<file path="config.mk">
export PLATFORM = ihp-sg13g2
export DESIGN_NAME = seq_divider
export DESIGN_NICKNAME = d
export VERILOG_FILES = /design/src/rtl/div_pkg.sv /design/src/rtl/div_sub17.sv /design/src/rtl/seq_divider.sv
export SDC_FILE = /design/constraint.sdc
export NUM_CORES = 1
export LEC_CHECK = 0
export ABC_AREA = 0
export BUFFER_PORTS_ARGS = -buffer_cell sg13g2_buf_2
export CORE_AREA = 24 24 143 205
export DETAILED_ROUTE_END_ITERATION = 16
export DIE_AREA = 0 0 167 229
export PLACE_DENSITY_LB_ADDON = 0.25
export SETUP_SLACK_MARGIN = 0.5
export SLEW_MARGIN = 20
export SYNTH_ARGS = -nofsm -noshare
export SYNTH_HDL_FRONTEND = slang
export SYNTH_SLANG_ARGS = --single-unit
</file>
<file path="constraint.sdc">
create_clock -name clk -period 2.5 [get_ports clk]
set_clock_uncertainty 0.2 [all_clocks]
set_input_delay 0.375 -clock clk [delete_from_list [all_inputs] [get_ports clk]]
set_output_delay 0.375 -clock clk [all_outputs]
set_load 0.02 [all_outputs]
</file>
<file path="src/rtl/div_pkg.sv">
// Shared types and constants for the sequential divider.
package div_pkg;

    localparam int DIV_WIDTH = 16;
    localparam int DIV_ITERS = DIV_WIDTH;

    typedef enum logic [1:0] {
        IDLE,
        RUN,
        FIX,
        DONE
    } div_state_t;

endpackage

</file>
<file path="src/rtl/div_sub17.sv">
// Combinational subtractor: diff = a - b, borrow set when b > a.
module div_sub17 #(
    parameter int W = 17
) (
    input  logic [W-1:0] a,
    input  logic [W-1:0] b,
    output logic [W-1:0] diff,
    output logic         borrow
);

    always_comb begin
        {borrow, diff} = {1'b0, a} - {1'b0, b};
    end

endmodule

</file>
<file path="src/rtl/seq_divider.sv">
// Restoring shift-subtract divider, one quotient bit per cycle,
// signed (truncating) or unsigned operands.
module seq_divider
    import div_pkg::*;
#(
    parameter int WIDTH = DIV_WIDTH
) (
    input  logic             clk,
    input  logic             rst,
    input  logic             start,
    input  logic             sgn,
    input  logic [WIDTH-1:0] dividend,
    input  logic [WIDTH-1:0] divisor,
    output logic             busy,
    output logic             done,
    output logic [WIDTH-1:0] quotient,
    output logic [WIDTH-1:0] remainder,
    output logic             dbz,
    output logic             ovf
);

    localparam int ITERS = (WIDTH == DIV_WIDTH) ? DIV_ITERS : WIDTH;
    localparam int CW    = $clog2(ITERS + 1);

    div_state_t state, state_nx;

    logic [CW-1:0]    cnt;
    logic [WIDTH-1:0] acc;
    logic [WIDTH-1:0] dsr;
    logic [WIDTH-1:0] dvd;
    logic [WIDTH-1:0] rem;
    logic             negq, negr, ovf_c, dbz_c;
    logic [WIDTH:0]   shifted, diff;
    logic             borrow;
    logic             diff_msb_unused;

    function automatic logic [WIDTH-1:0] mag(input logic s,
                                             input logic [WIDTH-1:0] x);
        return (s && x[WIDTH-1]) ? -x : x;
    endfunction

    assign shifted         = {rem, acc[WIDTH-1]};
    assign diff_msb_unused = diff[WIDTH];

    div_sub17 #(.W(WIDTH + 1)) u_sub (
        .a      (shifted),
        .b      ({1'b0, dsr}),
        .diff   (diff),
        .borrow (borrow)
    );

    always_ff @(posedge clk) begin
        if (rst) state <= IDLE;
        else     state <= state_nx;
    end

    // Divide-by-zero skips RUN but still passes through FIX to load results.
    always_comb begin
        state_nx = state;
        unique case (state)
            IDLE: if (start) state_nx = (divisor == '0) ? FIX : RUN;
            RUN:  if (cnt == CW'(1)) state_nx = FIX;
            FIX:  state_nx = DONE;
            DONE: state_nx = IDLE;
            default: state_nx = IDLE;
        endcase
    end

    assign busy = (state == RUN) || (state == FIX);
    assign done = (state == DONE);

    always_ff @(posedge clk) begin
        if (rst) begin
            cnt       <= '0;
            acc       <= '0;
            dsr       <= '0;
            dvd       <= '0;
            rem       <= '0;
            negq      <= 1'b0;
            negr      <= 1'b0;
            ovf_c     <= 1'b0;
            dbz_c     <= 1'b0;
            quotient  <= '0;
            remainder <= '0;
            dbz       <= 1'b0;
            ovf       <= 1'b0;
        end else begin
            case (state)
                IDLE: if (start) begin
                    dvd   <= dividend;
                    acc   <= mag(sgn, dividend);
                    dsr   <= mag(sgn, divisor);
                    rem   <= '0;
                    negq  <= sgn & (dividend[WIDTH-1] ^ divisor[WIDTH-1]);
                    negr  <= sgn & dividend[WIDTH-1];
                    ovf_c <= sgn && (dividend == {1'b1, {(WIDTH-1){1'b0}}})
                                 && (divisor == '1);
                    dbz_c <= (divisor == '0);
                    cnt   <= (divisor == '0) ? '0 : CW'(ITERS);
                    dbz   <= 1'b0;
                    ovf   <= 1'b0;
                end
                RUN: begin
                    rem <= borrow ? shifted[WIDTH-1:0] : diff[WIDTH-1:0];
                    acc <= {acc[WIDTH-2:0], ~borrow};
                    cnt <= cnt - 1'b1;
                end
                FIX: begin
                    if (dbz_c) begin
                        quotient  <= '1;
                        remainder <= dvd;
                        dbz       <= 1'b1;
                    end else begin
                        quotient  <= negq ? -acc : acc;
                        remainder <= negr ? -rem : rem;
                        ovf       <= ovf_c;
                    end
                end
                default: ;
            endcase
        end
    end

endmodule
</file>
### Word level (Yosys, flattened, before mapping)

Cells that the tools add are included.

* register bits: 109
* input bits: 36
* logic and storage cells: 71

* add/sub/neg operators: 6
* eq/ne operators: 10
* mux-type cells: 23
* bitwise logic cells: 4
* reductions and logical operators: 14

Operators by type and width (count)
* 2-to-1 mux 16 bit: 9
* negator 16 bit: 4
* one-hot mux 16 bit (2 select lines): 2
* == test 16 bit (second input constant): 2
* subtractor 17 x 16 -> 18 bit: 1
* zero test 16 bit: 1
* 2-to-1 mux 5 bit: 2
* one-hot mux 5 bit (2 select lines): 1
* inequality test 2 bit (second input constant): 4
* one-hot mux 2 bit (4 select lines): 1
* 2-to-1 mux 2 bit: 3
* AND reduction 2 bit: 3
* AND reduction 3 bit: 2
* == test 5 x 1 -> 1 bit (second input constant): 1
* subtractor 5 x 1 -> 5 bit (second input constant): 1
* == test 2 bit (second input constant): 2
* logical AND 1 bit: 4
* one-hot mux 1 bit (2 select lines): 2
* nonzero test 2 bit: 2
* 2-to-1 mux 1 bit: 3
* bitwise AND 1 bit: 2
* == test 2 x 1 -> 1 bit (second input constant): 1
* zero test 2 bit: 1
* logical OR 1 bit: 1
* other kinds (2): 2

### Longest topological paths before layout

Gate-level depths: netlist (run 1).

* word-level depth: 4
* depth in mapped cells: 15

### By module

A second synthesis (run 1) with hierarchy kept.

* cell total of the unflattened synthesis: 874
* area, all modules: 12855.7 um^2

Modules (own cells, without submodules)
* seq_divider: times used 1, cells an instance 748, area each 11549.3 um^2, sequential area each 5339.8 um^2
* div_sub17: times used 1, cells an instance 126, area each 1306.4 um^2, sequential area each 0.0 um^2

### Least setup slack after synthesis (run 1)

OpenSTA, ideal clock, no wires.

* path kind: input to register
* start: input port divisor[0]
* end: register state[1]
* setup time: 0.138 ns
* arrival: 1.740 ns
* data required time: 2.162 ns
* path slack: 0.422 ns
* stages on the path: 11
* buffers on the path: 1
* path through: buf_2 -> nor4_2 -> and4_1 -> nor2b_1 -> nand2_1 -> or3_1 -> nor3_2 -> nand2b_1 -> or3_1 -> or2_1 -> a221oi_1

* longest elaborated chain between the ends: 4

RTL lines
* from (decl): line seq_divider.sv:13 `input logic [WIDTH-1:0] divisor,`
* zero test 16 bit: line seq_divider.sv:61 `IDLE: if (start) state_nx = (divisor == '0) ? FIX : RUN;`
* 2-to-1 mux 2 bit (2 in series): line seq_divider.sv:61
* one-hot mux 2 bit (4 select lines): line seq_divider.sv:60 `unique case (state)`
* to (signal assigned): line seq_divider.sv:54 `else state <= state_nx;`
* to (decl): line seq_divider.sv:25 `div_state_t state, state_nx;`

No other way between the ends. The select of a mux whose other input is x is not followed.
A chain may end at the register's enable or synchronous reset.

### Worst setup path in the final report (run 1)

* start: register rem[2]
* end: register remainder[7]

* longest elaborated chain between the ends: 3

RTL lines
* from (decl): line seq_divider.sv:31 `logic [WIDTH-1:0] rem;`
* from (signal assigned): line seq_divider.sv:104 `rem <= borrow ? shifted[WIDTH-1:0] : diff[WIDTH-1:0];`
* negator 16 bit: line seq_divider.sv:115 `remainder <= negr ? -rem : rem;`
* 2-to-1 mux 16 bit: line seq_divider.sv:115
* 2-to-1 mux 16 bit: line seq_divider.sv:109 `if (dbz_c) begin`
* to (signal assigned): line seq_divider.sv:111 `remainder <= dvd;`
* to (signal assigned): line seq_divider.sv:115
* to (decl): line seq_divider.sv:17 `output logic [WIDTH-1:0] remainder,`

No other way between the ends.

==> flow_summary_export.csv, run 1 <==
group,metric,value,unit
run_status,outcome,"finished, violations left",
run_status,violations,"fanout limit",
global_route,antenna_found_initial,0,
worst_setup_path,path_class,"reg2reg",
timing,worst_pin_slew,0.263,ns
floorplan,chipHeight,229,um
routing,finalWirelength,26.3,mm
placement,finalWeightedCongestion,0.537,
floorplan,taps,0,
timing,setup_violations,0,
floorplan,core-area,21100,um^2
run,drv_cap,0,
finish,diodes,0,
power,p_leak,452,nW
placement,dp_worst_setup_slack,0.143,ns
finish,area.growth.synth_to_final,20.4,%
floorplan,die_area,38200,um^2
timing,setup_tns,0,ns
floorplan,ios,72,
worst_setup_path,cp.arrival,2.14,ns
global_route,grt_pass1_wl,40.1,mm
routing,first_pass_iters,4,
clock_tree,cts_max_path_buffers,2,
global_route,grt_overflow,0,
routing,vias_per_cell,5.92,
clock_tree,ctsHtreeMaxLevel,4,
worst_setup_path,start_kind,"register",
clock_tree,numCtsBuffers,17,
clock_tree,cts_sinks,109,
timing,hold_viol,0,
synth,syn_avg_cell_area,14.3,um^2
clock_tree,root_buffer,"buf_8",
timing,layout_min_cycle_time,2.17,ns
timing,drv_fanout,1,
power,power.total,4.97,mW
power,irDropWorstVdd,0.00640,V
global_route,grt_max_degree,17,
timing,slew_headroom,0.895,
synth,synth_top_area_share,0.429,
finish,final_nets,1141,
global_route,grt_pass1_vias,6045,
min_path,min_path_type,"in2reg",
routing,postRouteAntennaNets,0,
clock_tree,holdBufCountCts,0,
synth,synthTopCellsByArea,"dfrbpq_1 43%, nand2_1 8.4%, xnor2_1 6.9%",
timing,finalCritPeriodShare,0.870,
finish,drive_gt1_frac,0.118,
global_route,grtUsageTotal,0.0913,
worst_setup_path,path_max_fanout,5,
clock_tree,cts.clk_slew.worst_paths,0.03,ns
clock_tree,cts_tree,"done",
routing,routedWlPerCell,23.8,um
synth,yosysSeqAreaShare,0.429,
timing,drv_slew,0,
synth,synth_warnings,1,
timing,rsz0062_at_grt,"true",
placement,postPlaceCellArea,13700,um^2
worst_setup_path,end_kind,"register",
power,p_per_area,331,nW/um^2
placement,port_buffers,71,
timing,fin_ws,0.326,ns
timing,fmaxAchievable,460,MHz
finish,final_area,15000,um^2
synth,yosysTopAreaCell,"dfrbpq_1",
synth,ys_ff_latch,109,
synth,netlist_area,12500,um^2
synth,postSynthCellCount,872,
routing,drc,0,
floorplan,rows,47,
floorplan,start_util,0.591,
clock_tree,clk_latency,0.30,ns
finish,fillCellCount,1059,
floorplan,die_x,167,um
worst_setup_path,worstPathRequired,2.47,ns
routing,vias,6549,
placement,place_hpwl,20.6,mm
routing,first_iter_violations,480,
synth,yosysUniqueCellTypes,36,
## area by class of cell
| cell class | instances | area (um^2) | share of cell area |
|---|---|---|---|
| clock inverters | 3 | 16.3 | 0.00109 |
| multi-input cells | 662 | 6380 | 0.425 |
| tie cells | 109 | 791 | 0.0528 |
| clock buffers | 17 | 749 | 0.0500 |
| inverters | 24 | 131 | 0.00871 |
| repair buffers | 182 | 1570 | 0.105 |
| flip-flops and latches | 109 | 5360 | 0.357 |
## report_power, final
| group | switching (mW) | internal [mW] |
|---|---|---|
| Sequential | 0.0885 | 2.55 |
| Combinational | 0.510 | 0.365 |
| Clock | 0.493 | 0.961 |
## flip-flops by register name, summed over array words and instances, names as in the netlist
name and count:
ovf_c 1, negq 1, cnt 5, state 2, remainder 16, dbz 1, rem 16, quotient 16
dsr 16, ovf 1, dvd 16, negr 1, acc 16, dbz_c 1
## cell usage in the layout, fill, tap and decap left out, drive strengths merged, types with 2 or more instances in the layout
cell / count
nand3b: 6
inv: 27
a21oi: 79
mux2: 2
and2: 10
nand4: 9
a22oi: 20
and4: 2
xor2: 26
nor4: 3
nor2: 97
nor2b: 22
or2: 7
tiehi: 109
a221oi: 8
xnor2: 59
or4: 3
nand2: 144
nand3: 11
or3: 6
dfrbpq: 109
nor3: 42
nand2b: 24
a21o: 4
o21ai: 77
buf: 199
## final timing paths
| check | startpoint | end | slack [ns] | depth (start not counted) |
|---|---|---|---|---|
| max | rem[2]$_SDFFE_PP0P_ | remainder[7]$_SDFFE_PP0P_ | 0.33 | 18 |
| min | dividend[8] | dvd[8]$_SDFFE_PP0P_ | 0.07 | 3 |
| max reg2reg | rem[2]$_SDFFE_PP0P_ | remainder[7]$_SDFFE_PP0P_ | 0.33 | 18 |
| min reg2reg | remainder[11]$_SDFFE_PP0P_ | remainder[11]$_SDFFE_PP0P_ | 0.10 | 2 |
## synth_stat cells
cell type and instances:
and3_1 1, nand3_1 11, a21oi_2 2, dfrbpq_1 109, nor3_1 38, buf_1 62, nor2_1 97, mux2_1 2
inv_1 24, nand3b_1 6, tiehi 1, xnor2_1 59, nand2_1 144, and4_1 2, nand2b_1 23, nor3_2 4
or4_1 3, a22oi_1 20, buf_16 1, buf_2 6, nand2b_2 1, or2_1 7, a221oi_1 8, nor4_2 1
nor4_1 2, or3_1 6, nand4_1 9, and2_1 10, o21ai_1 77, nor2b_2 2, a21o_1 4, nor2b_1 20
buf_4 5, xor2_1 26, a21oi_1 77, buf_8 2
## critical path: stages, from the launching register on
cell and delay, ns:
dfrbpq_2 0.20, buf_1 0.08, buf_8 0.09, nor4_2 0.20, nand2b_1 0.12, buf_1 0.09, buf_1 0.07, buf_1 0.07
buf_1 0.07, buf_1 0.06, buf_1 0.06, buf_1 0.07, buf_1 0.08, or2_1 0.11, o21ai_1 0.13, xor2_1 0.11
o21ai_1 0.10, nand2_1 0.07, a21oi_1 0.06
## metrics by stage
step	utilization	hold slack, ns	std cells
6_report	0.712	0.0704	1106
5_1_grt	0.712	0.0517	1106
4_1_cts	0.695	0.0362	1078
3_5_place_dp	0.650	0.0908	1038
3_3_place_gp	0.650	0.0877	1038
2_1_floorplan	-	0.0777	980
## per-layer routing
layer	vias to the layer above	routed length [um]	global-route usage
Metal4	0	2160	0.00831
Metal1	3331	-	-
Metal2	2933	15100	0.271
Metal5	-	0	0
Metal3	285	9060	0.108
## cell families after synthesis
family                    share of synthesized area
and+or+nand+nor                               0.259
AOI/OAI and AO/OA                             0.145
DFF                                           0.429
buffers and inverters                        0.0643
xor gates and xnor gates                     0.0991
muxes                                       0.00291
other                                      0.000583
## what timing repair did
item	4_1_cts	5_1_grt
gates resized for setup	13	21
setup endpoints to repair	20	32
hold endpoints to repair	0	0
pin swaps	13	44
setup buffers	20	28
Power figures use the tool's default switching activity.
==> run 2, diff against run 1 <==
--- a/config.mk
+++ b/config.mk
@@ -10,7 +10,9 @@
 export CORE_AREA = 24 24 143 205
 export DETAILED_ROUTE_END_ITERATION = 16
 export DIE_AREA = 0 0 167 229
+export MAX_ROUTING_LAYER = Metal4
 export PLACE_DENSITY_LB_ADDON = 0.25
+export RECOVER_POWER = 100
 export SETUP_SLACK_MARGIN = 0.5
 export SLEW_MARGIN = 20
 export SYNTH_ARGS = -nofsm -noshare
==> run 2 against run 1 <==
  * The run still ends with fanout limit unresolved
  * Non-clock buffer count stayed put
  * Worst hold slack better by 0.0033 ns
  * Die area stayed put
  * Combinational power is 2.4% lower
  * Sequential cell count stayed put
  * Register-to-register slack worse by 0.16 ns
  * Critical endpoint unchanged
  * Highest routed layer unchanged
  * Sequential power hardly changed
  * First-iteration DRC count is 11% higher
  * Clock power hardly changed
==> flow_summary_export.csv, run 2 (same netlist as run 1, synthesis figures left out) <==
group,metric,value,unit
timing,rsz0062_at_grt,"true",
floorplan,core-area,21100,um^2
floorplan,die_x,167,um
global_route,use_metal3,0.108,
power,power.total,4.94,mW
timing,finalCritPeriodShare,0.934,
timing,drv_slew,0,
timing,setup_tns,0,ns
timing,slew_headroom,0.846,
run_status,violations,"fanout limit",
floorplan,start_util,0.591,
clock_tree,holdBufCountCts,0,
worst_setup_path,worstPathRequired,2.47,ns
clock_tree,cts.clk_slew.worst_paths,0.03,ns
finish,area.growth.synth_to_final,18.9,%
finish,drive_gt1_frac,0.0660,
floorplan,chipHeight,229,um
global_route,grt_pass1_wl,40.1,mm
clock_tree,cts_sinks,109,
finish,final_cell_mix,"145 x buf_1, 144 x nand2_1, 109 x tiehi",
global_route,metal2_usage,0.271,
timing,hold_viol,0,
routing,postRouteAntennaNets,0,
power,p_per_area,334,nW/um^2
clock_tree,ctsHtreeMaxLevel,4,
worst_setup_path,start_kind,"register",
routing,finalWirelength,26.2,mm
routing,first_iter_violations,531,
routing,vias_per_cell,5.91,
timing,worst_pin_slew,0.386,ns
finish,diodes,0,
global_route,grt_pass1_vias,6068,
global_route,antenna_found_initial,0,
floorplan,rows,47,
finish,fillCellCount,1079,
global_route,grt_overflow,0,
worst_setup_path,path_class,"reg2reg",
power,p_leak,458,nW
clock_tree,cts_max_path_buffers,2,
run,drv_cap,0,
timing,layout_min_cycle_time,2.33,ns
placement,place_hpwl,20.6,mm
global_route,grtUsagemetal4,0.00855,
worst_setup_path,end_kind,"register",
timing,setup_violations,0,
clock_tree,cts_tree,"done",
worst_setup_path,path_max_fanout,5,
placement,finalWeightedCongestion,0.670,
routing,vias,6538,
routing,drc,0,
routing,routedWlPerCell,23.7,um
global_route,grtUsageTotal,0.127,
finish,final_nets,1141,
floorplan,taps,0,
floorplan,ios,72,
floorplan,die_area,38200,um^2
worst_setup_path,cp.arrival,2.31,ns
run_status,outcome,"finished, violations left",
power,irDropWorstVdd,0.00648,V
global_route,grt_max_degree,17,
timing,drv_fanout,1,
clock_tree,numCtsBuffers,17,
finish,mostFrequentLayoutCell,"buf_1",
timing,fmaxAchievable,428,MHz
min_path,min_path_type,"in2reg",
finish,fin_cells,1106,
clock_tree,root_buffer,"buf_8",
placement,place_inst,1038,
placement,port_buffers,71,
global_route,gr-max-usage-layer,"Metal2",
clock_tree,clk_latency,0.30,ns
routing,first_pass_iters,4,
-- run 2: final timing paths --
| path | to | slack [ns] | cells after the start | from |
|---|---|---|---|---|
| max | remainder[7]$_SDFFE_PP0P_ | 0.17 | 18 | rem[2]$_SDFFE_PP0P_ |
| min | dvd[8]$_SDFFE_PP0P_ | 0.07 | 3 | dividend[8] |
| max reg2reg | remainder[7]$_SDFFE_PP0P_ | 0.17 | 18 | rem[2]$_SDFFE_PP0P_ |
| min reg2reg | remainder[11]$_SDFFE_PP0P_ | 0.10 | 2 | remainder[11]$_SDFFE_PP0P_ |
-- run 2: what timing repair did --
| action | 4_1_cts | 5_1_grt |
|---|---|---|
| endpoints found under the hold margin | 0 | 0 |
| resized for setup | 13 | 21 |
| pin swaps | 13 | 44 |
| setup buffers | 20 | 28 |
| setup endpoints to repair | 20 | 32 |
-- run 2: through the flow --
stage               utilization  instance area [um^2]  worst slack, ns  hold slack (ns)
finish                    0.703                 14800            0.165           0.0737
global route              0.703                 14800           0.0846           0.0524
CTS                       0.695                 14600            0.350           0.0362
detailed placement        0.650                 13700            0.143           0.0908
global placement          0.650                 13700            0.164           0.0877
floorplan                     -                 13200            0.506           0.0777
-- run 2: power by group --
part	switching (mW)	internal (mW)
logic	0.504	0.349
registers	0.0879	2.55
clock network	0.491	0.961
total	1.08	3.86
-- run 2: area by class of cell --
type	instances	area, um^2	area share
tie	109	791	0.0535
clock buffer	17	749	0.0506
clock inverter	3	16.3	0.00110
sequential	109	5360	0.362
inverter	24	131	0.00883
multi-input combinational	662	6300	0.425
timing repair buffer	182	1460	0.0986
-- run 2: critical path, cell delays in order (launching register included) --
cell and delay, ns:
dfrbpq_2 0.19, buf_1 0.08, buf_8 0.08, nor4_1 0.33
nand2b_1 0.15, buf_1 0.09, buf_1 0.07, buf_1 0.07
buf_1 0.07, buf_1 0.06, buf_1 0.06, buf_1 0.07
buf_1 0.08, or2_1 0.11, o21ai_1 0.13, xor2_1 0.11
o21ai_1 0.10, nand2_1 0.07, a21oi_1 0.06
-- run 2: routing by layer --
metal	part of all wire	wire (um)
Metal5	0	0
Metal3	0.34	9030
Metal2	0.57	14900
Metal4	0.086	2240
==> run 3, diff against run 2 <==
--- a/config.mk
+++ b/config.mk
@@ -7,13 +7,16 @@
 export LEC_CHECK = 0
 export ABC_AREA = 0
 export BUFFER_PORTS_ARGS = -buffer_cell sg13g2_buf_2
-export CORE_AREA = 24 24 143 205
+export CELL_PAD_IN_SITES_DETAIL_PLACEMENT = 0
+export CELL_PAD_IN_SITES_GLOBAL_PLACEMENT = 1
+export CORE_AREA = 24 24 158 228
 export DETAILED_ROUTE_END_ITERATION = 16
-export DIE_AREA = 0 0 167 229
+export DIE_AREA = 0 0 182 252
 export MAX_ROUTING_LAYER = Metal4
 export PLACE_DENSITY_LB_ADDON = 0.25
 export RECOVER_POWER = 100
 export SETUP_SLACK_MARGIN = 0.5
+export SKIP_LAST_GASP = 1
 export SLEW_MARGIN = 20
 export SYNTH_ARGS = -nofsm -noshare
 export SYNTH_HDL_FRONTEND = slang
==> run 3 against run 2 <==
  * The flow still finishes with violations (fanout limit)
  * First-iteration DRC count is 36% lower
  * Sequential cell count stayed put
  * Cell area is 1.2% lower
  * Cell count is 1.3% lower
  * Register-to-register slack better by 0.14 ns
  * Critical path depth is 5 lower
  * Setup slack better by 0.14 ns
  * Non-clock buffer count is 14 lower
  * Clock power hardly changed
  * Sequential share of layout area is 0.43 points higher
  * Maximum frequency is 6.2% higher
  * Routed wire length is 1.3% lower
  * Critical endpoint is now rem[0]$_SDFFE_PP0P_
==> flow_summary_export.csv, run 3 (same netlist as run 1, synthesis figures left out) <==
group,metric,value,unit
worst_setup_path,crit_chain,"nor2b_1 -> a21oi_2 -> nand4_1 -> buf_1 -> nor3_1 -> a221oi_1 -> or3_1 -> nand3_1 -> a221oi_1 -> buf_1 -> nand3b_1 -> xor2_1 -> o21ai_1",
timing,hold_viol,0,
timing,finalCritPeriodShare,0.879,
finish,drive_gt1_frac,0.0678,
worst_setup_path,start_kind,"register",
finish,diodes,0,
routing,drc,0,
global_route,antenna_found_initial,0,
power,power_frac_comb,0.167,
power,p_int,3.85,mW
worst_setup_path,cp.arrival,2.16,ns
floorplan,start_util,0.464,
clock_tree,ctsHtreeMaxLevel,4,
finish,final_nets,1127,
timing,slew_headroom,0.862,
routing,postRouteAntennaNets,0,
power,power_switching,1.08,mW
clock_tree,cts_sinks,109,
worst_setup_path,worstPathRequired,2.46,ns
clock_tree,cts_tree,"done",
finish,final_cell_mix,"144 x nand2_1, 131 x buf_1, 109 x tiehi",
timing,setup_tns,0,ns
worst_setup_path,path_class,"reg2reg",
run_status,outcome,"finished, violations left",
timing,setup_violations,0,
routing,vias_per_cell,5.64,
timing,holdWs,0.0757,ns
routing,first_iter_violations,339,
clock_tree,root_buffer,"buf_8",
routing,first_pass_iters,5,
routing,finalWirelength,25.9,mm
worst_setup_path,end_kind,"register",
timing,fmaxAchievable,455,MHz
clock_tree,holdBufCountCts,0,
timing,rsz0062_at_grt,"true",
floorplan,chipHeight,252,um
global_route,grt_pass1_wl,40.1,mm
clock_tree,cts.clk_slew.worst_paths,0.03,ns
routing,vias,6157,
global_route,grt_max_degree,17,
finish,fillCellCount,1624,
power,p_per_area,337,nW/um^2
global_route,grt_pass1_vias,6065,
global_route,grt_overflow,0,
clock_tree,numCtsBuffers,17,
power,p_leak,811,nW
worst_setup_path,path_max_fanout,7,
placement,place_hpwl,21.0,mm
clock_tree,cts_max_path_buffers,2,
clock_tree,clk_latency,0.30,ns
timing,worst_pin_slew,0.346,ns
timing,drv_fanout,1,
run_status,violations,"fanout limit",
floorplan,ios,72,
timing,layout_min_cycle_time,2.20,ns
power,swShare,0.219,
power,p_seq_frac,0.535,
finish,area.growth.synth_to_final,17.5,%
power,irDropWorstVdd,0.00384,V
placement,port_buffers,71,
global_route,grtUsageTotal,0.105,
floorplan,taps,0,
timing,drv_slew,0,
routing,routedWlPerCell,23.7,um
run,drv_cap,0,
floorplan,die_x,182,um
min_path,min_path_type,"in2reg",
power,p_clk_frac,0.298,
placement,finalWeightedCongestion,0.663,
worst_setup_path,slowest_stage,"nor3_1",
floorplan,core-area,26800,um^2
floorplan,die_area,45900,um^2
finish,mostFrequentLayoutCell,"nand2_1",
floorplan,rows,53,
worst_setup_path,cpPeakStageDelay,0.25,ns
## run 3: changes by cell type in the layout (fill, tap and decap cells not counted), sizes merged
cell  change
buf      -14
## run 3: power by group through the flow
stage	sequential, mW	clock, mW	combinational, mW
global route	2.65	1.55	0.927
finish	2.64	1.47	0.826
detailed placement	2.66	0	0.785
floorplan	2.63	0	0.615
global placement	2.65	0	0.781
CTS	2.64	1.50	0.816
## run 3: what timing repair did
item / 4_1_cts / 5_1_grt
gates resized for setup: 13 / 14
endpoints found under the setup margin: 20 / 29
pin swaps: 13 / 19
setup buffers: 17 / 19
## run 3: critical path, delay by kind of cell (launching register included)
| kind | cells | cell delay (ns) |
|---|---|---|
| and+or+nand+nor | 6 | 0.83 |
| AOI/OAI and AO/OA | 4 | 0.43 |
| buffers and inverters | 2 | 0.27 |
| DFF | 1 | 0.22 |
| xor gates and xnor gates | 1 | 0.11 |
## run 3: layer usage
metal | global-route usage | share of wire | vias up | wire [um]
Metal1 | - | - | 3305 | -
Metal4 | 0.000865 | 0.040 | 0 | 1040
Metal5 | - | 0 | - | 0
Metal3 | 0.102 | 0.38 | 133 | 9790
Metal2 | 0.213 | 0.58 | 2719 | 15000
## run 3: area by class of cell
class / instances / area, um^2 / area share
flip-flops and latches: 109 / 5360 / 0.366
tie cells: 109 / 791 / 0.0541
clock inverters: 3 / 16.3 / 0.00112
multi-input cells: 662 / 6290 / 0.430
clock buffers: 17 / 749 / 0.0512
inverters: 24 / 132 / 0.00905
repair buffers: 168 / 1290 / 0.0883
## run 3: worst paths after layout
check	start	slack, ns	cells past startpoint	end
max reg2reg	dsr[6]$_SDFFE_PP0P_	0.30	13	rem[0]$_SDFFE_PP0P_
min reg2reg	remainder[4]$_SDFFE_PP0P_	0.09	2	remainder[4]$_SDFFE_PP0P_
min	rst	0.08	2	cnt[3]$_SDFFE_PP0P_
max	dsr[6]$_SDFFE_PP0P_	0.30	13	rem[0]$_SDFFE_PP0P_
## run 3: per-stage QoR
step,area [um^2],utilization,std cells,total power [mW],worst slack [ns]
after floorplan,13200,-,980,3.25,0.506
after global placement,13700,0.509,1036,3.43,0.239
after detailed placement,13700,0.509,1036,3.44,0.235
after CTS,14600,0.544,1073,4.95,0.423
after global routing,14600,0.545,1092,5.13,0.144
final,14600,0.545,1092,4.93,0.302
